## config.mk

```make
export PLATFORM = asap7
export DESIGN_NAME = matrix_host_sequencer
export DESIGN_NICKNAME = d
export VERILOG_FILES = /design/src/rtl/matrix_host_pkg.sv /design/src/rtl/matrix_result_buffer.sv /design/src/rtl/matrix_host_sequencer.sv
export SDC_FILE = /design/constraint.sdc
export NUM_CORES = 1
export LEC_CHECK = 0
export ABC_AREA = 1
export BUFFER_PORTS_ARGS = -buffer_cell BUFx2_ASAP7_75t_R
export CAP_MARGIN = 10
export CORE_AREA = 1.2 1.2 18 18.2
export CORNER = TC
export CTS_CLUSTER_SIZE = 24
export DETAILED_ROUTE_END_ITERATION = 10
export DIE_AREA = 0 0 19.2 19.4
export PLACE_DENSITY = 0.8
export SYNTH_ARGS = -nofsm -noshare
export SYNTH_HDL_FRONTEND = slang
export SYNTH_HIERARCHICAL = 1
export SYNTH_MINIMUM_KEEP_SIZE = 0
export SYNTH_SLANG_ARGS = --single-unit
```

## constraint.sdc

```tcl
# times in ps, capacitances in fF
create_clock -name clk -period 390 [get_ports clk]
set_clock_uncertainty 10 [all_clocks]
set_input_delay 19.5 -clock clk [delete_from_list [all_inputs] [get_ports clk]]
set_output_delay 19.5 -clock clk [all_outputs]
set_load 5 [all_outputs]
```

## src/rtl/matrix_host_pkg.sv

```systemverilog
// Shared types and sizing helpers for the matrix host sequencer.
package matrix_host_pkg;

   typedef enum logic [2:0] {
      StLoadA,
      StLoadB,
      StStart,
      StWait,
      StDrain
   } state_e;

   // Default job geometry and the widths derived from it.
   localparam int unsigned M_DEF  = 3;
   localparam int unsigned N_DEF  = 3;
   localparam int unsigned P_DEF  = 3;
   localparam int unsigned DW_DEF = 8;

   localparam int unsigned A_AW  = $clog2(M_DEF * N_DEF);
   localparam int unsigned B_AW  = $clog2(N_DEF * P_DEF);
   localparam int unsigned R_AW  = $clog2(M_DEF * P_DEF + 1);
   localparam int unsigned RES_W = 2 * DW_DEF;

   // Address width for a given depth, never narrower than one bit.
   function automatic int unsigned clog2_w(input int unsigned v);
      return (v <= 1) ? 1 : $clog2(v);
   endfunction

endpackage

```

## src/rtl/matrix_result_buffer.sv

```systemverilog
// Result capture store: one synchronous write port, one combinational read port.
module matrix_result_buffer #(
   parameter int unsigned DEPTH = 9,
   parameter int unsigned WIDTH = 16,
   parameter int unsigned AW    = 4
) (
   input  logic             clk,
   input  logic             wen,
   input  logic [AW-1:0]    waddr,
   input  logic [WIDTH-1:0] wdata,
   input  logic [AW-1:0]    raddr,
   output logic [WIDTH-1:0] rdata
);

   logic [WIDTH-1:0] mem [DEPTH];

   // Contents are intentionally left unreset.
   always_ff @(posedge clk) begin
      if (wen) begin
         mem[waddr] <= wdata;
      end
   end

   assign rdata = (int'(raddr) < DEPTH) ? mem[raddr] : '0;

endmodule

```

## src/rtl/matrix_host_sequencer.sv

```systemverilog
// Host-side initiator for the matrix accelerator: loads A/B, starts, captures and
// streams back the result beats, and flags short, overflowing or timed-out jobs.
module matrix_host_sequencer
   import matrix_host_pkg::*;
#(
   parameter int unsigned M              = M_DEF,
   parameter int unsigned N              = N_DEF,
   parameter int unsigned P              = P_DEF,
   parameter int unsigned DATA_WIDTH     = DW_DEF,
   parameter int unsigned TIMEOUT_CYCLES = 1024
) (
   input  logic                        clk,
   input  logic                        rst,
   input  logic                        in_valid,
   output logic                        in_ready,
   input  logic [DATA_WIDTH-1:0]       in_data,
   input  logic [1:0]                  app_sel,
   output logic [1:0]                  app_select,
   output logic [DATA_WIDTH-1:0]       a_data_in,
   output logic [clog2_w(M*N)-1:0]     a_addr,
   output logic                        a_wen,
   output logic [DATA_WIDTH-1:0]       b_data_in,
   output logic [clog2_w(N*P)-1:0]     b_addr,
   output logic                        b_wen,
   output logic                        start_computation,
   input  logic                        computation_done,
   input  logic [2*DATA_WIDTH-1:0]     result_out,
   input  logic                        result_valid,
   output logic                        out_valid,
   input  logic                        out_ready,
   output logic [2*DATA_WIDTH-1:0]     out_data,
   output logic                        out_last,
   output logic                        busy,
   output logic                        err_short,
   output logic                        err_overflow,
   output logic                        err_timeout
);

   localparam int unsigned a_aw  = clog2_w(M * N);
   localparam int unsigned b_aw  = clog2_w(N * P);
   localparam int unsigned r_aw  = clog2_w(M * P + 1);
   localparam int unsigned res_w = 2 * DATA_WIDTH;
   localparam int unsigned cnt_w = (a_aw > b_aw) ? a_aw : b_aw;
   localparam int unsigned t_w   = clog2_w(TIMEOUT_CYCLES);

   localparam logic [cnt_w-1:0] a_last = cnt_w'(M * N - 1);
   localparam logic [cnt_w-1:0] b_last = cnt_w'(N * P - 1);
   localparam logic [r_aw-1:0]  r_full = r_aw'(M * P);
   localparam logic [t_w-1:0]   t_last = t_w'(TIMEOUT_CYCLES - 1);

   state_e state_q, state_d;

   logic [cnt_w-1:0]      count_q;
   logic [r_aw-1:0]       rcount_q, rd_ptr_q, rcount_next;
   logic [t_w-1:0]        timer_q;
   logic                  a_wen_q, b_wen_q, start_q, busy_q;
   logic [a_aw-1:0]       a_addr_q;
   logic [b_aw-1:0]       b_addr_q;
   logic [DATA_WIDTH-1:0] a_data_q, b_data_q;
   logic [1:0]            app_select_q;
   logic                  err_short_q, err_overflow_q, err_timeout_q;
   logic                  accept, cap, ovf, hs;
   logic [res_w-1:0]      rd_data;

   assign in_ready    = ((state_q == StLoadA) || (state_q == StLoadB)) && !rst;
   assign accept      = in_valid && in_ready;
   assign cap         = (state_q == StWait) && result_valid && (rcount_q < r_full);
   assign ovf         = (state_q == StWait) && result_valid && (rcount_q == r_full);
   assign rcount_next = rcount_q + r_aw'(cap);

   assign out_valid = (state_q == StDrain) && (rd_ptr_q < rcount_q);
   assign out_last  = out_valid && (rd_ptr_q == rcount_q - r_aw'(1));
   assign out_data  = out_valid ? rd_data : '0;
   assign hs        = out_valid && out_ready;

   always_ff @(posedge clk or posedge rst) begin
      if (rst) begin
         state_q <= StLoadA;
      end else begin
         state_q <= state_d;
      end
   end

   always_comb begin
      state_d = state_q;
      case (state_q)
         StLoadA: if (accept && count_q == a_last) state_d = StLoadB;
         StLoadB: if (accept && count_q == b_last) state_d = StStart;
         StStart: state_d = StWait;
         StWait:  if (computation_done || timer_q == t_last) state_d = StDrain;
         StDrain: begin
            if (rcount_q == '0 || (hs && rd_ptr_q == rcount_q - r_aw'(1))) begin
               state_d = StLoadA;
            end
         end
         default: state_d = StLoadA;
      endcase
   end

   always_ff @(posedge clk or posedge rst) begin
      if (rst) begin
         count_q        <= '0;
         a_wen_q        <= 1'b0;
         a_addr_q       <= '0;
         a_data_q       <= '0;
         b_wen_q        <= 1'b0;
         b_addr_q       <= '0;
         b_data_q       <= '0;
         start_q        <= 1'b0;
         app_select_q   <= '0;
         busy_q         <= 1'b0;
         err_short_q    <= 1'b0;
         err_overflow_q <= 1'b0;
         err_timeout_q  <= 1'b0;
         rcount_q       <= '0;
         rd_ptr_q       <= '0;
         timer_q        <= '0;
      end else begin
         a_wen_q <= 1'b0;
         b_wen_q <= 1'b0;
         start_q <= 1'b0;
         if (accept) begin
            count_q <= (state_d != state_q) ? '0 : count_q + cnt_w'(1);
            if (state_q == StLoadA) begin
               a_wen_q  <= 1'b1;
               a_addr_q <= count_q[a_aw-1:0];
               a_data_q <= in_data;
               // First A beat opens a new job.
               if (count_q == '0) begin
                  app_select_q   <= app_sel;
                  busy_q         <= 1'b1;
                  err_short_q    <= 1'b0;
                  err_overflow_q <= 1'b0;
                  err_timeout_q  <= 1'b0;
               end
            end else begin
               b_wen_q  <= 1'b1;
               b_addr_q <= count_q[b_aw-1:0];
               b_data_q <= in_data;
            end
         end
         if (state_q == StStart) begin
            start_q <= 1'b1;
            timer_q <= '0;
         end
         if (state_q == StWait) begin
            rcount_q <= rcount_next;
            if (ovf) err_overflow_q <= 1'b1;
            // A beat coinciding with done is counted before the short check.
            if (computation_done) begin
               if (rcount_next < r_full) err_short_q <= 1'b1;
            end else if (timer_q == t_last) begin
               err_timeout_q <= 1'b1;
            end else begin
               timer_q <= timer_q + t_w'(1);
            end
         end
         if (state_q == StDrain) begin
            if (hs) rd_ptr_q <= rd_ptr_q + r_aw'(1);
            if (state_d == StLoadA) begin
               rcount_q <= '0;
               rd_ptr_q <= '0;
               busy_q   <= 1'b0;
            end
         end
      end
   end

   matrix_result_buffer #(
      .DEPTH (M * P),
      .WIDTH (res_w),
      .AW    (r_aw)
   ) u_res_buf (
      .clk   (clk),
      .wen   (cap),
      .waddr (rcount_q),
      .wdata (result_out),
      .raddr (rd_ptr_q),
      .rdata (rd_data)
   );

   assign a_wen             = a_wen_q;
   assign a_addr            = a_addr_q;
   assign a_data_in         = a_data_q;
   assign b_wen             = b_wen_q;
   assign b_addr            = b_addr_q;
   assign b_data_in         = b_data_q;
   assign start_computation = start_q;
   assign app_select        = app_select_q;
   assign busy              = busy_q;
   assign err_short         = err_short_q;
   assign err_overflow      = err_overflow_q;
   assign err_timeout       = err_timeout_q;

endmodule

```

## asap7_excerpts/config.mk

```make
# Excerpt of asap7/config.mk
# The design's config.mk overrides what is set with ?=.
export DONT_USE_CELLS          = *x1p*_ASAP7* *xp*_ASAP7*
export DONT_USE_CELLS          += SDF* ICG*
export IO_PLACER_H             ?= M4
export IO_PLACER_V             ?= M5
export MIN_ROUTING_LAYER       ?= M2
export MIN_CLK_ROUTING_LAYER   ?= M4
export MAX_ROUTING_LAYER       ?= M7
```

## asap7_excerpts/tech.lef

```lef
# Excerpt of asap7/lef/asap7_tech_1x_201209.lef
LAYER M1
  TYPE ROUTING ;
  DIRECTION VERTICAL ;
  PITCH 0.036 ;
  WIDTH 0.018 ;
END M1
LAYER M2
  TYPE ROUTING ;
  DIRECTION HORIZONTAL ;
  WIDTH 0.018 ;
  PITCH 0.045 0.036 ;
END M2
LAYER M3
  TYPE ROUTING ;
  DIRECTION VERTICAL ;
  PITCH 0.036 ;
  WIDTH 0.018 ;
END M3
LAYER M4
  TYPE ROUTING ;
  DIRECTION HORIZONTAL ;
  PITCH 0.048 ;
  WIDTH 0.024 ;
END M4
LAYER M5
  TYPE ROUTING ;
  DIRECTION VERTICAL ;
  PITCH 0.048 ;
  WIDTH 0.024 ;
END M5
LAYER M6
  TYPE ROUTING ;
  DIRECTION HORIZONTAL ;
  PITCH 0.064 ;
  WIDTH 0.032 ;
END M6
LAYER M7
  TYPE ROUTING ;
  DIRECTION VERTICAL ;
  PITCH 0.064 ;
  WIDTH 0.032 ;
  TYPE ROUTING ;
  DIRECTION VERTICAL ;
END M7
# Excerpt of asap7/lef/asap7sc7p5t_28_R_1x_220121a.lef
SITE asap7sc7p5t
  CLASS CORE ;
  SIZE 0.054 BY 0.270 ;
END asap7sc7p5t
```

## asap7_excerpts/setRC.tcl

```tcl
# Excerpt of asap7/setRC.tcl
# Resistance in kohm and capacitance in fF, per um of wire. Final timing uses extracted values instead.
set_layer_rc -layer M2 -resistance 4.62311E-02 -capacitance 1.84542E-01
set_layer_rc -layer M3 -resistance 3.63251E-02 -capacitance 1.53955E-01
set_layer_rc -layer M4 -resistance 2.03083E-02 -capacitance 1.89434E-01
set_layer_rc -layer M5 -resistance 1.93005E-02 -capacitance 1.71593E-01
set_layer_rc -layer M6 -resistance 1.18619E-02 -capacitance 1.76146E-01
set_layer_rc -layer M7 -resistance 1.25311E-02 -capacitance 1.47030E-01
set_wire_rc -signal -resistance 3.23151E-02 -capacitance 1.73323E-01
set_wire_rc -clock -resistance 5.13971E-02 -capacitance 1.44549E-01
```

## asap7_excerpts/cells.lib

```liberty
/* An excerpt, not the whole library; the values are those that the flow read. Cells: for some kinds
   of gate, the type with the most total area after synthesis of run 1. It also covers part of the
   worst setup path after synthesis of run 1. Delay tables are given for some arcs of that path, cut
   to the rows and columns near its slews and loads. All files have the units and conditions of the
   first. Other cells, attributes and tables are omitted. */
/* asap7/lib/NLDM/asap7sc7p5t_AO_RVT_TT_nldm_211120.lib.gz */
library (asap7sc7p5t_AO_RVT_TT_nldm_211120) {
  delay_model : table_lookup;
  capacitive_load_unit (1,ff);
  leakage_power_unit : "1pW";
  time_unit : "1ps";
  voltage_unit : "1V";
  input_threshold_pct_fall : 50;
  input_threshold_pct_rise : 50;
  nom_temperature : 25;
  nom_voltage : 0.7;
  output_threshold_pct_fall : 50;
  output_threshold_pct_rise : 50;
  slew_lower_threshold_pct_fall : 10;
  slew_lower_threshold_pct_rise : 10;
  slew_upper_threshold_pct_fall : 90;
  slew_upper_threshold_pct_rise : 90;
  operating_conditions (PVT_0P7V_25C) {
    process : 1;
    temperature : 25;
    voltage : 0.7;
  }
  cell (AO21x1_ASAP7_75t_R) {
    area : 0.08748;
    leakage_power () {
      value : 121.333;
    }
    pin (Y) {
      direction : output;
      function : "(A1 * A2) + (B)";
    }
    pin (A1) {
      direction : input;
      capacitance : 0.556025;
      rise_capacitance : 0.556025;
      fall_capacitance : 0.547479;
    }
    pin (A2) {
      direction : input;
      capacitance : 0.57002;
      rise_capacitance : 0.57002;
      fall_capacitance : 0.56961;
    }
    pin (B) {
      direction : input;
      capacitance : 0.570737;
      rise_capacitance : 0.56451;
      fall_capacitance : 0.570737;
    }
  }
}
/* asap7/lib/NLDM/asap7sc7p5t_INVBUF_RVT_TT_nldm_220122.lib.gz */
library (asap7sc7p5t_INVBUF_RVT_TT_nldm_211120) {
  lu_table_template (delay_template_7x7_x1) {
    variable_1 : input_net_transition;
    variable_2 : total_output_net_capacitance;
  }
  cell (INVx3_ASAP7_75t_R) {
    area : 0.0729;
    pin (Y) {
      direction : output;
      function : "!A";
      timing () {
        related_pin : "A";
        timing_sense : negative_unate;
        timing_type : combinational;
        cell_fall (delay_template_7x7_x1) {
          index_1 ("20, 40");
          index_2 ("1.44, 2.88");
          values ( \
            "8.38607, 10.9878", \
            "10.9016, 14.5221" \
          );
        }
      }
    }
    pin (A) {
      direction : input;
      capacitance : 1.76686;
      rise_capacitance : 1.76574;
      fall_capacitance : 1.76686;
    }
  }
}
/* asap7/lib/NLDM/asap7sc7p5t_OA_RVT_TT_nldm_211120.lib.gz */
library (asap7sc7p5t_OA_RVT_TT_nldm_211120) {
  lu_table_template (delay_template_7x7_x1) {
    variable_1 : input_net_transition;
    variable_2 : total_output_net_capacitance;
  }
  cell (OAI21x1_ASAP7_75t_R) {
    area : 0.11664;
    pin (Y) {
      direction : output;
      function : "(!A1 * !A2) + (!B)";
      timing () {
        related_pin : "A2";
        timing_sense : negative_unate;
        timing_type : combinational;
        cell_rise (delay_template_7x7_x1) {
          index_1 ("10, 20");
          index_2 ("2.88, 5.76");
          values ( \
            "20.1832, 31.3675", \
            "22.8561, 34.0502" \
          );
        }
      }
    }
    pin (A1) {
      direction : input;
      capacitance : 1.1124;
      rise_capacitance : 1.1124;
      fall_capacitance : 1.09705;
    }
    pin (A2) {
      direction : input;
      capacitance : 0.952497;
      rise_capacitance : 0.952497;
      fall_capacitance : 0.952422;
    }
    pin (B) {
      direction : input;
      capacitance : 1.25069;
      rise_capacitance : 1.24855;
      fall_capacitance : 1.25069;
    }
  }
}
/* asap7/lib/NLDM/asap7sc7p5t_SEQ_RVT_TT_nldm_220123.lib */
library (asap7sc7p5t_SEQ_RVT_TT_nldm_220123) {
  lu_table_template (delay_template_7x7) {
    variable_1 : input_net_transition;
    variable_2 : total_output_net_capacitance;
  }
  cell (DFFASRHQNx1_ASAP7_75t_R) {
    area : 0.37908;
    pin (QN) {
      direction : output;
      function : "IQN";
      timing () {
        related_pin : "CLK";
        timing_sense : non_unate;
        timing_type : rising_edge;
        cell_fall (delay_template_7x7) {
          index_1 ("5, 10, 20");
          index_2 ("2.88, 5.76");
          values ( \
            "67.2161, 80.6453", \
            "68.9454, 82.3745", \
            "72.3062, 85.7377" \
          );
        }
      }
    }
    pin (CLK) {
      direction : input;
      capacitance : 0.462899;
      rise_capacitance : 0.462899;
      fall_capacitance : 0.461096;
    }
    pin (D) {
      direction : input;
      capacitance : 0.561679;
      rise_capacitance : 0.561679;
      fall_capacitance : 0.558755;
    }
    pin (RESETN) {
      direction : input;
      capacitance : 0.73979;
      rise_capacitance : 0.73979;
      fall_capacitance : 0.737324;
    }
    pin (SETN) {
      direction : input;
      capacitance : 1.07945;
      rise_capacitance : 1.07724;
      fall_capacitance : 1.07945;
    }
    ff (IQN,IQNN) {
      clear : "!SETN";
      clocked_on : "CLK";
      next_state : "!D";
      preset : "!RESETN";
    }
  }
  cell (DFFHQNx1_ASAP7_75t_R) {
    area : 0.2916;
    leakage_power () {
      value : 229.737;
    }
    pin (QN) {
      direction : output;
      function : "IQN";
    }
    pin (CLK) {
      direction : input;
      capacitance : 0.474736;
      rise_capacitance : 0.474467;
      fall_capacitance : 0.474736;
    }
    pin (D) {
      direction : input;
      capacitance : 0.558822;
      rise_capacitance : 0.558822;
      fall_capacitance : 0.555706;
    }
    ff (IQN,IQNN) {
      clocked_on : "CLK";
      next_state : "!D";
    }
  }
}
/* asap7/lib/NLDM/asap7sc7p5t_SIMPLE_RVT_TT_nldm_211120.lib.gz */
library (asap7sc7p5t_SIMPLE_RVT_TT_nldm_211120) {
  lu_table_template (delay_template_7x7_x1) {
    variable_1 : input_net_transition;
    variable_2 : total_output_net_capacitance;
  }
  cell (NAND2x1_ASAP7_75t_R) {
    area : 0.08748;
    leakage_power () {
      value : 91.2355;
    }
    pin (Y) {
      direction : output;
      function : "(!A) + (!B)";
    }
    pin (A) {
      direction : input;
      capacitance : 0.990183;
      rise_capacitance : 0.990183;
      fall_capacitance : 0.953971;
    }
    pin (B) {
      direction : input;
      capacitance : 0.990331;
      rise_capacitance : 0.988843;
      fall_capacitance : 0.990331;
    }
  }
  cell (NAND2x2_ASAP7_75t_R) {
    area : 0.1458;
    pin (Y) {
      direction : output;
      function : "(!A) + (!B)";
      timing () {
        related_pin : "B";
        timing_sense : negative_unate;
        timing_type : combinational;
        cell_rise (delay_template_7x7_x1) {
          index_1 ("10, 20, 40");
          index_2 ("5.76, 11.52, 23.04");
          values ( \
            "19.2224, 30.8196, 53.7091", \
            "22.8014, 34.3481, 57.3793", \
            "30.0821, 42.0118, 64.8345" \
          );
        }
      }
    }
    pin (A) {
      direction : input;
      capacitance : 1.92205;
      rise_capacitance : 1.92205;
      fall_capacitance : 1.84754;
    }
    pin (B) {
      direction : input;
      capacitance : 2.03952;
      rise_capacitance : 2.03814;
      fall_capacitance : 2.03952;
    }
  }
  cell (NOR2x1_ASAP7_75t_R) {
    area : 0.08748;
    pin (Y) {
      direction : output;
      function : "(!A * !B)";
      timing () {
        related_pin : "B";
        timing_sense : negative_unate;
        timing_type : combinational;
        cell_rise (delay_template_7x7_x1) {
          index_1 ("10, 20");
          index_2 ("0.72, 1.44, 2.88");
          values ( \
            "9.71345, 12.7294, 18.3724", \
            "12.2779, 15.8252, 21.623" \
          );
        }
      }
    }
    pin (A) {
      direction : input;
      capacitance : 1.00136;
      rise_capacitance : 0.963743;
      fall_capacitance : 1.00136;
    }
    pin (B) {
      direction : input;
      capacitance : 1.01718;
      rise_capacitance : 1.01718;
      fall_capacitance : 1.01471;
    }
  }
  cell (NOR3x2_ASAP7_75t_R) {
    area : 0.2916;
    pin (Y) {
      direction : output;
      function : "(!A * !B * !C)";
      timing () {
        related_pin : "C";
        timing_sense : negative_unate;
        timing_type : combinational;
        cell_rise (delay_template_7x7_x1) {
          index_1 ("20, 40, 80");
          index_2 ("2.88, 5.76, 11.52");
          values ( \
            "19.035, 24.8371, 36.2898", \
            "22.4728, 28.8302, 40.5325", \
            "26.9339, 34.3221, 47.3751" \
          );
        }
      }
    }
    pin (A) {
      direction : input;
      capacitance : 2.66285;
      rise_capacitance : 2.66285;
      fall_capacitance : 2.65501;
    }
    pin (B) {
      direction : input;
      capacitance : 2.60414;
      rise_capacitance : 2.50222;
      fall_capacitance : 2.60414;
    }
    pin (C) {
      direction : input;
      capacitance : 2.40228;
      rise_capacitance : 2.28919;
      fall_capacitance : 2.40228;
    }
  }
  cell (OR3x1_ASAP7_75t_R) {
    area : 0.08748;
    leakage_power () {
      value : 98.7865;
    }
    pin (Y) {
      direction : output;
      function : "(A) + (B) + (C)";
    }
    pin (A) {
      direction : input;
      capacitance : 0.591509;
      rise_capacitance : 0.591509;
      fall_capacitance : 0.589412;
    }
    pin (B) {
      direction : input;
      capacitance : 0.553062;
      rise_capacitance : 0.541743;
      fall_capacitance : 0.553062;
    }
    pin (C) {
      direction : input;
      capacitance : 0.553348;
      rise_capacitance : 0.540973;
      fall_capacitance : 0.553348;
    }
  }
}
```

; ---- Cells and area after synthesis of run 1, for the excerpt's cell types
[synth_cells_by_type]
columns = cell_type, n, area_um2
row1 = DFFHQNx1, 144, 41.990
row2 = DFFASRHQNx1, 58, 21.987
row3 = NAND2x1, 208, 18.196
row4 = AO21x1, 174, 15.222
row5 = OR3x1, 150, 13.122
row6 = OAI21x1, 62, 7.232
row7 = NOR2x1, 69, 6.036
row8 = NAND2x2, 4, 0.583
row9 = NOR3x2, 1, 0.292
row10 = INVx3, 3, 0.219
row11 = other types (30), 468, 40.649
row12 = total, 1341, 165.527

; ---- Cell delays on the worst setup path before layout of run 1
; OpenSTA, ideal clock, no wires.
[synth_launch]
kind = reg2reg
launch_clock_arrival_ps = 0.0
[synth_arcs]
columns = cell_type, arc, edges, in_slew_ps, fanout, load_fF, cell_delay_ps
row1 = DFFASRHQNx1, CLK to QN, rise to fall, 0.0, 4, 3.59, 68.8
row2 = NAND2x2, A to Y, fall to rise, 42.7, 3, 4.09, 28.8
row3 = NOR2x2, B to Y, rise to fall, 31.7, 2, 7.04, 25.9
row4 = NAND2x2, B to Y, fall to rise, 30.7, 7, 6.92, 29.1
row5 = INVx3, A to Y, rise to fall, 37.8, 2, 2.57, 13.4
row6 = NAND2x2, B to Y, fall to rise, 14.5, 9, 8.36, 26.1
row7 = NOR2x2, B to Y, rise to fall, 45.8, 2, 3.02, 21.0
row8 = NOR3x2, C to Y, fall to rise, 21.8, 6, 8.04, 29.7
row9 = NAND3x1, B to Y, rise to fall, 47.2, 1, 0.95, 15.9
row10 = OAI21x1, A2 to Y, fall to rise, 16.8, 4, 4.07, 26.6
row11 = NOR2x1, B to Y, rise to fall, 44.0, 1, 1.01, 17.6
row12 = NOR2x1, B to Y, fall to rise, 17.9, 1, 0.56, 11.0
[synth_path_end]
t_arrival_ps = 313.9
required_ps = 358.5
slack_ps = 44.5

==> results of run 1 <==
worst max-delay path: stages (launching register included):
cell         delay [ps]
DFFASRHQNx1          70
INVx3                27
BUFx16f              33
OA21x2               34
OAI21x1              13
NAND2x1              18
AOI21x1              15
AND2x2               23
BUFx2                26
per-stage QoR:
step,setup WS (ps),power (mW),util [%]
2_1_floorplan,44.53,1.927,-
3_3_place_gp,17.21,2.096,61.64
3_5_place_dp,12.64,2.106,61.64
4_1_cts,-4.341,2.717,67.94
5_1_grt,-18.86,2.848,68.69
6_report,-13.71,2.765,68.69
metal layers:
| metal | vias to the layer above | share of wire, % | track usage (%) |
|---|---|---|---|
| M7 | - | 0 | 0 |
| M5 | 2 | 2.3 | 1.919 |
| M6 | 0 | 0.080 | 0 |
| M3 | 788 | 52 | 26.08 |
| M1 | 4780 | - | - |
| M4 | 91 | 10 | 2.374 |
| M2 | 6851 | 35 | 27.15 |
cells by family after synthesis:
group | Yosys count
AND/OR/NAND/NOR | 521
AO/OA/AOI/OAI | 362
buffers and inverters | 239
flip-flops | 202
XOR/XNOR | 16
other | 1
layout make-up:
cell class / count / area (µm²)
multi-input combinational: 899 / 86.87
timing repair buffer: 256 / 22.72
clock inverter: 4 / 0.1750
fill: 1367 / 87.74
sequential: 202 / 63.98
clock buffer: 41 / 5.963
tap: 124 / 3.616
tie: 58 / 2.537
inverter: 140 / 6.634
sequential cells by signal, summed over array words and instances (netlist names), 4 cells and up:
signal and count:
a_addr 4, a_data_in 8, b_addr 4, b_data_in 8
count_q 4, rcount_q 4, rd_ptr_q 4, timer_q 10
u_res_buf/mem 144
report_power, final:
group          switching [mW]  total (mW)  leakage, nW  internal [mW]
clock network           0.224       0.503         7.83          0.279
registers              0.0724       0.827         40.1          0.755
logic                   0.829        1.44          124          0.606
total                    1.13        2.77          172           1.64
what timing repair did:
item,CTS,global route
hold buffers,110,0
gates cloned,0,2
resized for setup,40,39
pin swaps,8,8
endpoints found under the setup margin,18,20
endpoints found under the hold margin,242,0
setup buffers,23,6
worst max-delay path by stage:
stage,from,slack [ps],endpoint
floorplan,state_q[1]$_DFF_PP0_,45,rd_ptr_q[0]$_DFFE_PP0P_
global placement,rcount_q[2]$_DFF_PP0_,17,u_res_buf/mem[6][0]$_DFFE_PP_
detailed placement,rcount_q[2]$_DFF_PP0_,13,u_res_buf/mem[2][9]$_DFFE_PP_
CTS,rd_ptr_q[0]$_DFFE_PP0P_,-4,out_data[12]
global route,rd_ptr_q[0]$_DFFE_PP0P_,-19,out_data[4]
finish,rd_ptr_q[0]$_DFFE_PP0P_,-14,out_data[4]
layout by cell type (no fill, tap or decap), types with 3 or more instances in the layout:
master         n
AND2x2        40
AND3x1        12
AND3x4         3
AO21x1       174
AO32x1         3
AOI211x1       4
AOI21x1       61
BUFx12f        4
BUFx2        182
BUFx3         37
BUFx4          3
BUFx4f        14
BUFx6f        32
BUFx8         24
DFFASRHQNx1   58
DFFHQNx1     144
INVx1        121
INVx2         17
INVx3          3
NAND2x1      208
NAND2x2        4
NAND3x1        5
NOR2x1        69
NOR2x2         3
OA21x2        55
OAI21x1       62
OR2x2         14
OR3x1        150
TIEHIx1       58
XNOR2x2        4
XOR2x2        12
==> metrics.txt, run 1 <==
RR Endpoint u_res_buf/mem[6][4]$_DFFE_PP_; sequential area share after synthesis 38.65%; Crit Path Class reg2out; Avg Cell Area, Syn 0.1234 µm²; M3 wire length 1950 µm; DRT Pass-1 Iters 4; hold endpoint u_res_buf/mem[7][3]$_DFFE_PP_; non-filler instance count after layout 1724; Clock Path Buffers 3; FF-to-FF setup slack 9 ps; Iter 0 DRT Violations 261; Final GP Congestion 0.5260; Adder-Cell Fraction of Synth Area 0%; MaxCap Viol Count 0; Worst-Margin Slew around 250 ps; final setup fails 10; DRT antenna net count 0; Detail Placement HPWL 2207 µm; Critical Path Source Type register; design area 192.5 µm²; class of the tightest hold or removal check in2reg; crit-path max FO 45; die height between 15 and 20 µm; worst skew pair latency 97 ps; clock sinks between 200 and 250; post-synthesis xor/xnor area fraction under 10%; DRT Wirelength 3767 µm; Cells after Synth 1341; P per Cell Area 14370 nW/µm²; synth cell count leaders 208 x NAND2x1, 174 x AO21x1, 150 x OR3x1, 144 x DFFHQNx1, 119 x INVx1; async set or reset register ratio after synthesis 28.71%; Vias 12.51k; vias in the first global route 11.63k; Vias/cell 7.258; RR Startpoint state_q[1]$_DFF_PP0_; Root Driver BUFx4; largest net degree at the start of global routing 65; Yosys top cell area share 25.37%; Slew headroom 20.99%; core area 280.2 µm²; final setup TNS -52.22 ps; # DRC 0; synth unique cells 40; Compound-Gate Fraction of Synth Area ~22%; Final Hold Fails 0; combinational family with the most area after synthesis simple AND/OR/NAND/NOR gates; most used flip-flop cell after synthesis DFFHQNx1; hold slack final 3.444 ps; final setup margin -13.71 ps; CTS H-Tree Depth 1; Leak 171.5 nW; clock period minus final worst setup slack 403.7 ps; Synth area leaders DFFHQNx1 25%, DFFASRHQNx1 13%, NAND2x1 11%; fin nets ~1.6k; post-synthesis simple-gate area fraction about 29%; I/O Pins 84; HP Start result_out[3]; failing checks negative setup slack; RSZ-0062 raised after global routing true; VDD IR max around 5600 µV; placed instance count roughly 1.5k; DRT M2 WL 1335 µm; Ant. Diodes 0; Die Width 19.20 µm; Required @ worst endpoint 361 ps; DR WL/cell 2.185 µm; first-pass GRT wire length 5867 µm; R2R cell count 8; I/O Buffers just over 80; Crit. End Element output pin; ratio of final minimum period to clock period 103.5%; layout cell share with drive strength beyond 1 29.00%; TritonCTS clock tree done; Initial Utilization 59.07%; hold depth 6; area post-placement 172.7 µm²; status finished with violations; Overflow after GRT 0; clock slew at reported path FFs between 15 and 20 ps; Synth Cell Area 165.5 µm²; Synth Register Bits ~200; Row Count 62; Achievable Freq 2477 MHz; most common cell in the netlist NAND2x1; total CTS buffers 26; Die ar. around 370 µm²; M4 Wirelength 391 µm; Synth warnings 33; Overall Global Routing Usage 11.91%; Slew Limit Fails 0; area leader, netlist DFFHQNx1; worst path arrival time 374 ps; P&R area growth vs syn 16.29%
(Power assumes the default switching activity.)
==> run 2, diff against run 1 <==
--- a/config.mk
+++ b/config.mk
@@ -13,6 +13,7 @@
 export CTS_CLUSTER_SIZE = 24
 export DETAILED_ROUTE_END_ITERATION = 10
 export DIE_AREA = 0 0 19.2 19.4
+export GPL_TIMING_DRIVEN = 0
 export PLACE_DENSITY = 0.8
 export SYNTH_ARGS = -nofsm -noshare
 export SYNTH_HDL_FRONTEND = slang
==> metrics.txt, run 2 (synthesis results as in run 1) <==
Detail Placement HPWL between 2000 and 3000 µm; Clock power frac 18.4%; M3 wire length roughly 2100 µm; Die ar. roughly 370 µm²; most used cell, CP AOI21x1; Slew headroom 66.37%; hold slack final between 2 and 3 ps; Root Driver BUFx4; Slew Limit Fails 0; worst skew pair latency between 90 and 100 ps; Final Hold Fails 0; Row Count 62; I/O Pins 84; VDD IR max 4539 µV; Buf+Inv Stages, Crit Path 5; failing checks negative setup slack; largest registers u_res_buf/mem: 144 flops, timer_q: 10 flops; Crit. End Element output pin; final setup TNS -53.79 ps; Die Width 19.20 µm; Vias/cell approximately 7; ratio of final minimum period to clock period 101.8%; Ant. Diodes 0; Clock Path Buffers 3; delay-heaviest family, CP buffers and inverters; Flop pwr share 28.8%; register area 63.98 µm²; most frequent cells in the layout 234 x BUFx2, 207 x NAND2x1, 174 x AO21x1, 150 x OR3x1, 144 x DFFHQNx1; Sw Ratio 40.58%; RSZ-0062 raised after global routing true; DRT Pass-1 Iters 4; Iter 0 DRT Violations 263; MaxCap Viol Count 0; critical path's largest stage delay 72 ps; DR WL/cell 2.279 µm; Worst-Margin Slew 107.6 ps; area of the multi-input gates 86.91 µm²; Overall Global Routing Usage 12.99%; clock sinks 202; CTS H-Tree Depth 1; Critical Path Source Type register; DRT antenna net count 0; Required @ worst endpoint 361 ps; most common cell after layout, fill and taps aside BUFx2; layout cell share with drive strength beyond 1 between 30% and 40%; P per Cell Area 14360 nW/µm²; Crit Path Class reg2out; Top reg by flops u_res_buf/mem; crit-path max FO 6; class of the tightest hold or removal check in2reg; Critical-path top delay cell DFFASRHQNx1; worst path arrival time 367 ps; die height 19.40 µm; largest net degree at the start of global routing 22; P&R area growth vs syn 19.66%; Initial Utilization between 50 and 60%; core area about 280 µm²; Setup WS pre-CTS around 11 ps; TritonCTS clock tree done; total CTS buffers 26; Overflow after GRT 0; Achievable Freq approximately 2500 MHz; CP Cell Sequence INVx3 -> INVx5 -> BUFx12f -> BUFx12f -> AOI21x1 -> AOI21x1 -> AOI21x1 -> AOI21x1 -> AND2x2 -> BUFx6f; final setup fails 14; max reg flops 144; clock period minus final worst setup slack 396.9 ps; Int Power 1.691 mW; filler cell count between 1k and 1.5k; status finished with violations; Vias ~13k; DRT M2 WL 1395 µm; final setup margin -6.933 ps; vias in the first global route 11.72k; Gate power share 52.7%; # DRC 0; Leak 181.7 nW; I/O Buffers 83; DRT Wirelength 4054 µm; clock slew at reported path FFs 16 ps; Final GP Congestion ~0.57; M4 Wirelength approximately 440 µm; P_sw 1.154 mW; first-pass GRT wire length 6241 µm; fin nets 1667
run 2: cell count changes in the layout (fill, tap and decap cells not counted), moves of 3 or more:
cell | before | now
BUFx3 | 37 | 40
BUFx6f | 32 | 22
INVx3 | 3 | 6
INVx1 | 121 | 118
BUFx2 | 182 | 234
BUFx12f | 4 | 15
run 2: worst min-delay path: cells and delay by family:
family	cells	cell delay, ps
buffers and inverters	3	69
and+or+nand+nor	2	36
run 2: power groups by stage:
stage	sequential, mW	combinational [mW]	clock (mW)
2_1_floorplan	0.831	1.10	0
3_3_place_gp	0.839	1.29	0
3_5_place_dp	0.840	1.31	0
4_1_cts	0.819	1.46	0.525
5_1_grt	0.825	1.56	0.545
6_report	0.821	1.50	0.524
run 2: worst paths after layout:
kind / startpoint / to / slack [ps] / cells after the start
max in group asynchronous: rst / b_wen$_DFF_PP0_ / 310 / 7
worst max register to register: state_q[0]$_DFF_PP0_ / u_res_buf/mem[7][13]$_DFFE_PP_ / 13 / 10
min in group asynchronous: rst / a_addr[3]$_DFFE_PP0P_ / 8 / 7
worst max-delay path: rd_ptr_q[0]$_DFFE_PP0P_ / out_data[14] / -7 / 10
worst min register to register: timer_q[1]$_DFF_PP0_ / timer_q[1]$_DFF_PP0_ / 49 / 1
worst min-delay path: result_out[14] / u_res_buf/mem[6][14]$_DFFE_PP_ / 3 / 5
run 2: metal layers:
metal | vias to the layer above | track usage [%] | share of wire [%]
M7 | - | 0 | 0
M5 | 0 | 2.112 | 2.5
M3 | 816 | 28.22 | 52
M6 | 0 | 0 | 0
M2 | 6889 | 29.97 | 34
M1 | 4888 | - | -
M4 | 94 | 2.437 | 11
run 2: what timing repair did:
| action | 4_1_cts | 5_1_grt |
|---|---|---|
| gates resized for setup | 95 | 23 |
| pin swaps | 17 | 21 |
| setup endpoints to repair | 18 | 75 |
| endpoints found under the hold margin | 248 | 2 |
| setup buffers | 17 | 8 |
| hold buffers | 96 | 1 |
| cloned | 2 | 1 |
run 2: cell type report:
| class | instances | area share (%) |
|---|---|---|
| Multi-Input combinational cell | 899 | 43.88 |
| Clock inverter | 3 | 0.09569 |
| Clock buffer | 45 | 3.195 |
| Inverter | 140 | 3.379 |
| Sequential cell | 202 | 32.30 |
| Tap cell | 124 | 1.826 |
| Timing Repair Buffer | 209 | 8.605 |
| Tie cell | 58 | 1.281 |
| Timing Repair inverter | 1 | 0.02944 |
| Buffer | 98 | 5.410 |
run 2: per-stage QoR:
step | area, µm² | power [mW] | util, % | std cells
global placement | 177.7 | 2.132 | 63.41 | 1605
finish | 198.1 | 2.845 | 70.68 | 1779
floorplan | 168.0 | 1.927 | - | 1398
CTS | 196.2 | 2.804 | 70.02 | 1769
global route | 198.1 | 2.925 | 70.68 | 1779
detailed placement | 178.2 | 2.146 | 63.60 | 1607
==> run 3, diff against run 2 <==
==> constraint.sdc (replaced) <==
# times in ps, capacitances in fF
create_clock -name clk -period 390 [get_ports clk]
set_clock_uncertainty 10 [all_clocks]
set_input_delay 39 -clock clk [delete_from_list [all_inputs] [get_ports clk]]
set_output_delay 39 -clock clk [all_outputs]
set_load 5 [all_outputs]
==> metrics.txt, run 3 (synthesis results as in run 1) <==
status finished with violations; failing checks negative setup slack; register area 63.98 µm²; DRT Wirelength 3924 µm; Critical Path Source Type register; crit-path max FO 8; Overall Global Routing Usage 12.61%; total CTS buffers 26; final setup TNS -389.3 ps; largest registers u_res_buf/mem: 144 flops, timer_q: 10 flops; Worst-Margin Slew 107.4 ps; Vias 12.51k; Detail Placement HPWL approximately 2700 µm; first-pass GRT wire length 6070 µm; Iter 0 DRT Violations 271; final setup fails 17; Required @ worst endpoint 341 ps; hold slack final about 5.3 ps; Final GP Congestion ~0.57; largest net degree at the start of global routing 22; final setup margin -27.75 ps; Achievable Freq 2394 MHz; Overflow after GRT 0; FF-to-FF setup slack 13 ps; die height ~19 µm; Setup WS pre-CTS about 11 ps; clock period minus final worst setup slack approximately 420 ps; layout cell share with drive strength beyond 1 30.36%; DR WL/cell 2.254 µm; worst path arrival time roughly 370 ps; Vias/cell 7.188; max reg flops 144; VDD IR max 4560 µV; Row Count 62; Top reg by flops u_res_buf/mem; Ant. Diodes 0; Slew headroom between 60% and 70%; DRT antenna net count 0; vias in the first global route 11.59k; P per Cell Area 14560 nW/µm²; MaxCap Viol Count 0; Crit. End Element output pin; Initial Utilization 59.07%; I/O Buffers slightly above 80; Die Width 19.20 µm; most common cell after layout, fill and taps aside NAND2x1; most frequent cells in the layout 203 x NAND2x1, 196 x BUFx2, 174 x AO21x1, 150 x OR3x1, 144 x DFFHQNx1; I/O Pins 84; worst skew pair latency 100 ps; Root Driver BUFx4; Clock Path Buffers 3; # DRC 0; filler cell count 1417; Crit Path Class reg2out; Leak 179.3 nW; class of the tightest hold or removal check in2reg; Die ar. 372.5 µm²; clock slew at reported path FFs 15 ps; P&R area growth vs syn 18.29%; area of the multi-input gates ~87 µm²; CTS H-Tree Depth 1; Slew Limit Fails 0; RSZ-0062 raised after global routing true; clock sinks 202; Final Hold Fails 0; core area 280.2 µm²; fin nets roughly 1.6k; DRT Pass-1 Iters 6; ratio of final minimum period to clock period 107.1%; TritonCTS clock tree done; utilization after layout 69.87%
[run 3: layout make-up]
cell class	count	area share, %
Buffer	99	5.496
Clock buffer	45	3.232
Clock inverter	3	0.09681
Inverter	140	3.418
Multi-Input combinational cell	899	44.54
Sequential cell	202	32.68
Tap cell	124	1.847
Tie cell	58	1.296
Timing Repair Buffer	171	7.402
[run 3: final timing paths]
kind,endpoint,depth (start not counted),start
min in group asynchronous,a_addr[3]$_DFFE_PP0P_,6,rst
setup / recovery,out_data[14],11,rd_ptr_q[0]$_DFFE_PP0P_
hold reg to reg,timer_q[1]$_DFF_PP0_,1,timer_q[1]$_DFF_PP0_
max in group asynchronous,a_data_in[7]$_DFFE_PP0P_,6,rst
setup reg to reg,rcount_q[0]$_DFF_PP0_,13,rd_ptr_q[1]$_DFFE_PP0P_
hold / removal,rd_ptr_q[2]$_DFFE_PP0P_,6,out_ready
[run 3: stage by stage]
| stage | cells | cell area [µm²] | total power [mW] |
|---|---|---|---|
| after detailed placement | 1607 | 178.2 | 2.146 |
| after floorplan | 1398 | 168.0 | 1.927 |
| after global routing | 1741 | 195.8 | 2.929 |
| after global placement | 1605 | 177.7 | 2.132 |
| final | 1741 | 195.8 | 2.851 |
| after CTS | 1739 | 194.5 | 2.808 |
[run 3: per-layer routing]
layer	global-route usage, %	wire [µm]	vias up	share of wire (%)
M1	-	-	4812	-
M2	29.05	1332	6774	34
M3	27.41	2052	838	52
M4	2.574	455	90	12
M5	1.887	84	0	2.1
M6	0	0	0	0
M7	0	0	-	0
[run 3: worst max-delay path, stage by stage (launching register included)]
cell and delay, ps:
DFFASRHQNx1 64, INVx2 14, BUFx6f 23, INVx8 16, BUFx12f 21, BUFx12f 18
AOI21x1 11, AOI21x1 20, AOI21x1 18, AOI21x1 15, AND2x2 22, BUFx6f 18
[run 3: repair_timing]
item	CTS	global route
gates resized for setup	109	21
pin swaps	17	20
endpoints found under the hold margin	131	0
setup buffers	21	2
hold buffers	61	0
cloned	2	0
endpoints found under the setup margin	18	120
[run 3: where the power goes]
group	switching (mW)	total, mW	internal [mW]	leakage [nW]
clock network	0.227	0.524	0.297	8.36
registers	0.0649	0.820	0.755	40.1
logic	0.863	1.51	0.644	131
